--- config.mk ---
export PLATFORM = ihp-sg13g2
export DESIGN_NAME = ps2_rx_fifo
export DESIGN_NICKNAME = d
export VERILOG_FILES = /design/src/rtl/ps2_pkg.sv /design/src/rtl/ps2_sync_fifo.sv /design/src/rtl/ps2_rx_fifo.sv
export SDC_FILE = /design/constraint.sdc
export NUM_CORES = 1
export LEC_CHECK = 0
export BUFFER_PORTS_ARGS = -buffer_cell sg13g2_buf_2
export CORE_MARGIN = 20
export CORE_UTILIZATION = 51
export DETAILED_ROUTE_END_ITERATION = 7
export PLACE_DENSITY = 0.7
export SLEW_MARGIN = 30
export SYNTH_ARGS = -nofsm -noshare
export SYNTH_HDL_FRONTEND = slang
export SYNTH_SLANG_ARGS = --single-unit
--- constraint.sdc ---
create_clock -name clk -period 1.7 [get_ports clk]
set_clock_uncertainty 0.05 [all_clocks]
set_input_delay 0.34 -clock clk [delete_from_list [all_inputs] [get_ports clk]]
set_output_delay 0.34 -clock clk [all_outputs]
set_load 0.01 [all_outputs]
--- src/rtl/ps2_pkg.sv ---
// Shared types and helpers for the PS/2 receiver: FSM state encoding, frame width, parity rule.
package ps2_pkg;

  typedef enum logic [1:0] {
    IDLE   = 2'd0,
    DATA   = 2'd1,
    PARITY = 2'd2,
    STOP   = 2'd3
  } ps2_state_e;

  localparam int FRAME_BITS = 8;

  // PS/2 uses odd parity: data ones plus the parity bit must be odd.
  function automatic logic odd_parity_ok(input logic [FRAME_BITS-1:0] d, input logic p);
    return ^{d, p};
  endfunction

endpackage

--- src/rtl/ps2_sync_fifo.sv ---
// First-word fall-through FIFO; dout is 0 when empty, writes visible one clk after push.
// Push while full is dropped unless a pop occurs in the same cycle; pop while empty is ignored.
module ps2_sync_fifo #(
  parameter int WIDTH = 8,
  parameter int DEPTH = 4
) (
  input  logic                       clk,
  input  logic                       rst_n,
  input  logic                       push,
  input  logic [WIDTH-1:0]           din,
  input  logic                       pop,
  output logic [WIDTH-1:0]           dout,
  output logic [$clog2(DEPTH+1)-1:0] count,
  output logic                       full,
  output logic                       empty
);

  localparam int AW = $clog2(DEPTH);
  localparam int CW = $clog2(DEPTH+1);

  logic [WIDTH-1:0] mem_q [DEPTH];
  logic [AW-1:0]    wr_ptr_q, wr_ptr_d;
  logic [AW-1:0]    rd_ptr_q, rd_ptr_d;
  logic [CW-1:0]    count_q, count_d;
  logic             do_push, do_pop;

  assign empty = (count_q == '0);
  assign full  = (count_q == CW'(DEPTH));
  assign count = count_q;
  assign dout  = empty ? '0 : mem_q[rd_ptr_q];

  // A pop frees the slot the simultaneous push needs, so full does not block it.
  assign do_pop  = pop & ~empty;
  assign do_push = push & (~full | do_pop);

  always_comb begin
    wr_ptr_d = wr_ptr_q;
    rd_ptr_d = rd_ptr_q;
    count_d  = count_q;
    if (do_push) wr_ptr_d = wr_ptr_q + AW'(1);
    if (do_pop)  rd_ptr_d = rd_ptr_q + AW'(1);
    if (do_push && !do_pop)      count_d = count_q + CW'(1);
    else if (!do_push && do_pop) count_d = count_q - CW'(1);
  end

  always_ff @(posedge clk or negedge rst_n) begin
    if (!rst_n) begin
      wr_ptr_q <= '0;
      rd_ptr_q <= '0;
      count_q  <= '0;
    end else begin
      wr_ptr_q <= wr_ptr_d;
      rd_ptr_q <= rd_ptr_d;
      count_q  <= count_d;
    end
  end

  always_ff @(posedge clk) begin
    if (do_push) mem_q[wr_ptr_q] <= din;
  end

endmodule

--- src/rtl/ps2_rx_fifo.sv ---
// PS/2 frame receiver feeding a scan-code FIFO; good frame visible 1 clk after the detected stop edge.
// No backpressure on the PS/2 side: frames arriving at a full FIFO are dropped and flagged by overflow.
module ps2_rx_fifo
  import ps2_pkg::*;
#(
  parameter int FIFO_DEPTH  = 4,
  parameter int TIMEOUT_CYC = 50000,
  parameter int PARITY_EN   = 1
) (
  input  logic                            clk,
  input  logic                            reset,
  input  logic                            ps2_clk,
  input  logic                            ps2_data,
  input  logic                            rd_en,
  output logic [7:0]                      data_out,
  output logic                            valid,
  output logic                            full,
  output logic [$clog2(FIFO_DEPTH+1)-1:0] count,
  output logic                            parity_err,
  output logic                            frame_err,
  output logic                            overflow
);

  localparam int TW = $clog2(TIMEOUT_CYC+1);
  localparam int BW = $clog2(FRAME_BITS);
  localparam logic [TW-1:0] TMO_LAST = TW'(TIMEOUT_CYC-1);
  localparam logic [BW-1:0] BIT_LAST = BW'(FRAME_BITS-1);

  logic ps2_clk_meta_q, ps2_clk_sync_q, ps2_clk_prev_q;
  logic ps2_dat_meta_q, ps2_dat_sync_q;
  logic fall;

  ps2_state_e            state_q, state_d;
  logic [BW-1:0]         bit_cnt_q, bit_cnt_d;
  logic [FRAME_BITS-1:0] shift_q, shift_d;
  logic                  par_q, par_d;
  logic [TW-1:0]         tmo_q, tmo_d;
  logic                  perr_q, perr_d;
  logic                  ferr_q, ferr_d;
  logic                  ovf_q, ovf_d;
  logic                  frame_good;

  logic                  fifo_full, fifo_empty;

  // Synchronisers rest at the idle line level so leaving reset never fakes a falling edge.
  always_ff @(posedge clk or negedge reset) begin
    if (!reset) begin
      ps2_clk_meta_q <= 1'b1;
      ps2_clk_sync_q <= 1'b1;
      ps2_clk_prev_q <= 1'b1;
      ps2_dat_meta_q <= 1'b1;
      ps2_dat_sync_q <= 1'b1;
    end else begin
      ps2_clk_meta_q <= ps2_clk;
      ps2_clk_sync_q <= ps2_clk_meta_q;
      ps2_clk_prev_q <= ps2_clk_sync_q;
      ps2_dat_meta_q <= ps2_data;
      ps2_dat_sync_q <= ps2_dat_meta_q;
    end
  end

  assign fall = ps2_clk_prev_q & ~ps2_clk_sync_q;

  always_comb begin
    state_d    = state_q;
    bit_cnt_d  = bit_cnt_q;
    shift_d    = shift_q;
    par_d      = par_q;
    tmo_d      = tmo_q;
    perr_d     = 1'b0;
    ferr_d     = 1'b0;
    frame_good = 1'b0;

    if (state_q == IDLE || fall) tmo_d = '0;
    else                         tmo_d = tmo_q + TW'(1);

    case (state_q)
      IDLE: begin
        if (fall && !ps2_dat_sync_q) begin
          state_d   = DATA;
          bit_cnt_d = '0;
        end
      end
      DATA: begin
        if (fall) begin
          shift_d   = {ps2_dat_sync_q, shift_q[FRAME_BITS-1:1]};
          bit_cnt_d = bit_cnt_q + BW'(1);
          if (bit_cnt_q == BIT_LAST) state_d = PARITY;
        end
      end
      PARITY: begin
        if (fall) begin
          par_d   = ps2_dat_sync_q;
          state_d = STOP;
        end
      end
      STOP: begin
        if (fall) begin
          state_d = IDLE;
          // A bad stop bit outranks a parity mismatch.
          if (!ps2_dat_sync_q)
            ferr_d = 1'b1;
          else if ((PARITY_EN != 0) && !odd_parity_ok(shift_q, par_q))
            perr_d = 1'b1;
          else
            frame_good = 1'b1;
        end
      end
      default: state_d = IDLE;
    endcase

    if (state_q != IDLE && !fall && tmo_q == TMO_LAST) begin
      state_d = IDLE;
      ferr_d  = 1'b1;
      tmo_d   = '0;
    end
  end

  // A full FIFO still takes the frame when the reader pops in the same cycle.
  assign ovf_d = frame_good & fifo_full & ~rd_en;

  always_ff @(posedge clk or negedge reset) begin
    if (!reset) begin
      state_q   <= IDLE;
      bit_cnt_q <= '0;
      shift_q   <= '0;
      par_q     <= 1'b0;
      tmo_q     <= '0;
      perr_q    <= 1'b0;
      ferr_q    <= 1'b0;
      ovf_q     <= 1'b0;
    end else begin
      state_q   <= state_d;
      bit_cnt_q <= bit_cnt_d;
      shift_q   <= shift_d;
      par_q     <= par_d;
      tmo_q     <= tmo_d;
      perr_q    <= perr_d;
      ferr_q    <= ferr_d;
      ovf_q     <= ovf_d;
    end
  end

  ps2_sync_fifo #(
    .WIDTH (FRAME_BITS),
    .DEPTH (FIFO_DEPTH)
  ) u_fifo (
    .clk   (clk),
    .rst_n (reset),
    .push  (frame_good),
    .din   (shift_q),
    .pop   (rd_en),
    .dout  (data_out),
    .count (count),
    .full  (fifo_full),
    .empty (fifo_empty)
  );

  assign valid      = ~fifo_empty;
  assign full       = fifo_full;
  assign parity_err = perr_q;
  assign frame_err  = ferr_q;
  assign overflow   = ovf_q;

endmodule

# Word-level counts from Yosys, hierarchy flattened
# Memory sizes are Yosys's and may differ from the RTL's.
# Cells that the tools add are included.
# classes
add_sub_neg,6
n_eq_ne,13
muxes,29
bitwise_logic,10
n_reduce_logical,20
# ops
op,count
$mux W16,2
$add A16 B1 Y16 const B,1
$eq A16 B16 Y1 const B,1
$mux W1,14
$mux W2,6
$mux W3,4
$ne A3 B3 Y1 const B,4
$reduce_xor A9 Y1,1
$mux W8,1
$pmux W2 S4,1
$add A3 B1 Y3 const B,2
$eq A3 B3 Y1 const B,2
$pmux W3 S2,1
$reduce_bool A2 Y1,3
$and A1 B1 Y1,5
$logic_and A1 B1 Y1,5
$reduce_and A5 Y1,1
$add A2 B1 Y2 const B,2
$eq A2 B2 Y1 const B,2
$logic_not A1 Y1,4
$not A1 Y1,4
$reduce_and A2 Y1,2
$logic_not A3 Y1,1
$ne A3 B1 Y1 const B,1
8 further kinds,8
# word_totals
register_bits,45
ramBits,32
in_bits,5
output_inout_bits,16
elab_cells,95
n_memories,1
# memory_table
name,depth,word_bits,read_ports,rd_ports_with_merged_regs,write_ports,line_no,rtl
u_fifo.mem_q,4,8,1,0,1,ps2_sync_fifo.sv:21,logic [WIDTH-1:0] mem_q [DEPTH];

# Longest topological paths before layout
# logic_depth
word_depth,10
depth_mapped,8
depth_no_buf,6

# Modules after synthesis
# From an unflattened synthesis, not the netlist that was laid out.
# unflattened
hier_cells,298
hier_area_um2,6578.9
# modules_own_cells
module,n_inst,cells_each,area_each_um2,seq_area_each_um2
ps2_sync_fifo,1,137,3470.9,1910.6
ps2_rx_fifo,1,161,3108.0,1861.6

# Worst setup path before layout
# Ideal clock, no wire load.
# synth_timing
kind,register to register
start,register shift_q[3]
end,memory u_fifo.mem_q[2][1]
setup_time_ns,0.122
arrival_time_ns,1.379
required_ns,1.528
path_slack_ns,0.149
stages_incl_launch_ff,8
path_buffers,1
synth_period_minus_slack_ns,1.551
cell_sequence,dfrbpq_1 > xnor2_1 > xnor2_1 > xnor2_1 > mux2_1 > buf_4 > nor3_2 > mux2_1
# synth_between
elab_chain_len,8
# synth_lines
item,line_no,rtl
start: declaration,ps2_rx_fifo.sv:35,"logic [FRAME_BITS-1:0] shift_q, shift_d;"
start signal: assignment,ps2_rx_fifo.sv:135,shift_q <= shift_d;
$reduce_xor A9 Y1,ps2_pkg.sv:15,"return ^{d, p};"
$mux W1,ps2_rx_fifo.sv:103,"else if ((PARITY_EN != 0) && !odd_parity_ok(shift_q, par_q))"
$mux W1,ps2_rx_fifo.sv:101,if (!ps2_dat_sync_q)
$mux W1,ps2_rx_fifo.sv:98,if (fall) begin
$mux W1,ps2_rx_fifo.sv:77,case (state_q)
$and A1 B1 Y1,ps2_sync_fifo.sv:34,assign do_push = push & (~full | do_pop);
$mux W1,ps2_sync_fifo.sv:59,if (do_push) mem_q[wr_ptr_q] <= din;
$mux W1 (implied by the code),ps2_sync_fifo.sv:59,
end: declaration,ps2_sync_fifo.sv:21,
# Every way passes these cells.

# Worst setup path in the final report
# layout_timing
start,register u_fifo.rd_ptr_q[0]
end,output port data_out[7]
# layout_between
elab_chain_len,2
# layout_lines
item,line_no,rtl
start: declaration,ps2_sync_fifo.sv:23,"logic [AW-1:0] rd_ptr_q, rd_ptr_d;"
start signal: assignment,ps2_sync_fifo.sv:53,rd_ptr_q <= rd_ptr_d;
$mem_v2 Z4 W8,n/a,
$mux W8,ps2_sync_fifo.sv:30,assign dout = empty ? '0 : mem_q[rd_ptr_q];
end: declaration,ps2_rx_fifo.sv:15,"output logic [7:0] data_out,"
# Every way passes these cells.

==> flow_summary_export.csv <==
group,metric,value,unit
floorplanning,die_h,153,µm
clocking,cts_buffers,17,
outcome,status,"finished, violations left",
setup_path,cp-end-kind,"output port",
place,post-place-ws,0.0941,ns
synth,yosysTopAreaCellShare,58.1,%
detailed_routing,first_pass_iters,4,
pwr,p_leak,349,nW
clocking,clockBufferDepth,2,
sta,rsz0062_at_grt,"no",
sta,period_minus_slack,1.58,ns
sta,slew-limit-headroom,88.4,%
floorplanning,num_rows,29,
place,gp_congestion,0.475,
detailed_routing,post-route-drc-count,0,
clocking,cts-root-buf,"buf_4",
global_routing,grt_overflow,0,
setup_path,cpMaxStageDelayCell,"mux4_1",
setup_path,cpPeakStageDelay,0.28,ns
detailed_routing,num_vias,2189,
synth,synthTopCellsByArea,"dfrbpq_1 58%, mux2_1 12%, mux4_1 4.7%",
cells_and_area,num-nets-final,387,
place,place_inst,363,
global_routing,grt_max_degree,17,
detailed_routing,drt-initial-drc-count,93,
sta,finalCritPeriodShare,93.1,%
sta,final-setup-viol-count,0,
global_routing,track_usage,5.36,%
cells_and_area,areaGrowthSynthToFinish,14.5,%
synth,yosys_warnings,1,
global_routing,grt_pass1_vias,2334,
setup_path,critical_path_class,"reg -> out",
place,hpwl,6.56,mm
floorplanning,core-area,0.0123,mm²
detailed_routing,via_per_inst,5.72,
setup_path,cp-start-kind,"register",
clocking,cts_tree,"built",
synth,ys_seq_area_share,58.1,%
setup_path,path_max_fanout,8,
sta,worstMarginPinSlew,0.290,ns
pwr,ir_worst_vdd,4.22,mV
sta,setup_ws,0.117,ns
synth,synth.avg_cell_area,22.1,µm²
place,place_area,0.00703,mm²
global_routing,antenna_found_initial,0,
clocking,postCtsSetupBuffers,0,
detailed_routing,wl_per_cell,22.8,µm
place,portBuffers,20,
synth,yosys.cell_types.count,30,
synth,ys_seq_elements,77,
sta,drv_fanout,1,
clocking,htree_levels,4,
clocking,clock_latency,0.33,ns
outcome,violations,"fanout limit",
clocking,cts.sinks,77,
worst_hold_path,min_path_type,"in -> reg",
pwr,power.density,612,mW/mm²
sta,hold_ws,0.0615,ns
synth,netlist_area,0.00650,mm²
detailed_routing,ant_nets,0,
global_routing,grt_pass1_wl,14.5,mm
floorplanning,io_pins,21,
setup_path,cp.required,1.31,ns
synth,syn-instance-count,294,
cells_and_area,drive_above_1_share,11.7,%
clocking,clk_pin_slew,0.03,ns
cells_and_area,stdcell_area,0.00744,mm²
detailed_routing,postRouteWirelength,8.74,mm
synth,synthFlopType,"dfrbpq_1",
floorplanning,die-area,0.0234,mm²
sta,tns,0,ns
floorplanning,tapCellCount,0,
cells_and_area,n_antenna_cell,0,
setup_path,r2r_slack,0.14,ns
clocking,cts_resized,0,
job,maxCapViolCount,0,
setup_path,crit_arrival,1.19,ns
clocking,cts-hold-fix-buffers,0,
setup_path,cp_cell_sequence,"buf_2 -> mux4_1 -> nor2b_1 -> buf_2",
cells_and_area,stdcell_count,383,
floorplanning,initial_core_util,52.8,%
setup_path,crit_top_cell,"buf_2",
sta,hold_viol_final,0,
synth,yosysTopAreaCell,"dfrbpq_1",
sta,max_freq,632,MHz
floorplanning,fp.dieW,153,µm
sta,finalMaxSlewViolations,0,
[worst paths after layout]
path / cells after the start / end / from
min reg2reg: 0 / ps2_dat_sync_q / ps2_dat_meta_q
max: 4 / data_out[7] / u_fifo.rd_ptr_q[0]
max reg2reg: 7 / u_fifo.mem_q[0][2] / ps2_clk_sync_q
min: 2 / ps2_dat_meta_q / ps2_data
min in group asynchronous: 1 / bit_cnt_q[2] / reset
max in group asynchronous: 3 / u_fifo.rd_ptr_q[0] / reset
[placed cells by master (no fill, tap or decap)]
cell type   n
nor4_1      3
buf_8      16
and2_1      8
a22oi_1     3
a21o_1      2
buf_4       1
mux4_1      8
buf_2      24
dfrbpq_1   77
nand2b_1    6
nor3_1      3
nand3_1    10
nor2b_1     8
and3_1      1
tiehi      32
nor3_2      3
nand2_1    13
nor2b_2     1
or2_1       1
a221oi_1    1
nor2_1     24
buf_1      24
inv_1      15
o21ai_1    14
mux2_1     43
nand4_1     3
and4_1      6
xnor2_1    16
nand3b_1    4
a21oi_1     2
xor2_1     11
[through the flow]
stage	utilization [%]	power (mW)
after detailed placement	57.1	3.42
after global routing	60.4	4.71
final	60.4	4.55
after global placement	57.1	3.41
after CTS	60.4	4.59
after floorplan	-	3.24
[synthesized netlist by cell type (3+ instances only)]
library cell / n
nor3_1: 3
mux2_1: 43
nor2b_1: 8
mux4_1: 8
buf_1: 7
and2_1: 8
nand4_1: 3
inv_1: 12
nand3b_1: 4
o21ai_1: 14
xor2_1: 11
nor2_1: 24
nand3_1: 10
and4_1: 6
nor3_2: 3
nand2b_1: 6
nand2_1: 13
dfrbpq_1: 77
a22oi_1: 3
nor4_1: 3
xnor2_1: 16
[layer usage]
layer	up-vias	share of wire (%)	wire length (µm)	track usage [%]
Metal2	939	58	5110	13.8
Metal4	0	0.39	34	0
Metal5	-	0	0	0
Metal1	1235	-	-	-
Metal3	15	41	3600	8.31
[cell type report]
class	count	area, µm²
clock inverters	3	16.3
multi-input cells	194	2570
flip-flops and latches	77	3770
fillers	596	4880
tie cells	32	232
repair buffers	48	392
inverters	12	65.3
clock buffers	17	392
[flip-flops by register name, indices dropped and copies added, names as in the netlist, 2 cells and up]
name             count
tmo_q               16
bit_cnt_q            3
u_fifo.count         3
u_fifo.rd_ptr_q      2
state_q              2
u_fifo.wr_ptr_q      2
shift_q              8
u_fifo.mem_q        32
[power breakdown]
part	switching (mW)	internal (mW)
Clock	0.451	0.713
Combinational	0.306	0.364
Sequential	0.0819	2.63
Total	0.839	3.71
[critical path, delay by kind of cell (launching register included)]
kind,cells,cell delay [ns]
buffers and inverters,2,0.31
muxes,1,0.28
DFF,1,0.20
and+or+nand+nor,1,0.08
[cell families (layout without fill, tap and decap cells)]
group	after synthesis	in the layout	share of synthesized area (%)
muxes	51	51	16.7
other	1	32	0.112
DFF	77	77	58.1
xor gates and xnor gates	27	27	6.03
AOI/OAI and AO/OA	22	22	3.35
and+or+nand+nor	94	94	13.4
buffers and inverters	22	80	2.29
No activity file was read; power rests on OpenSTA's default activity.
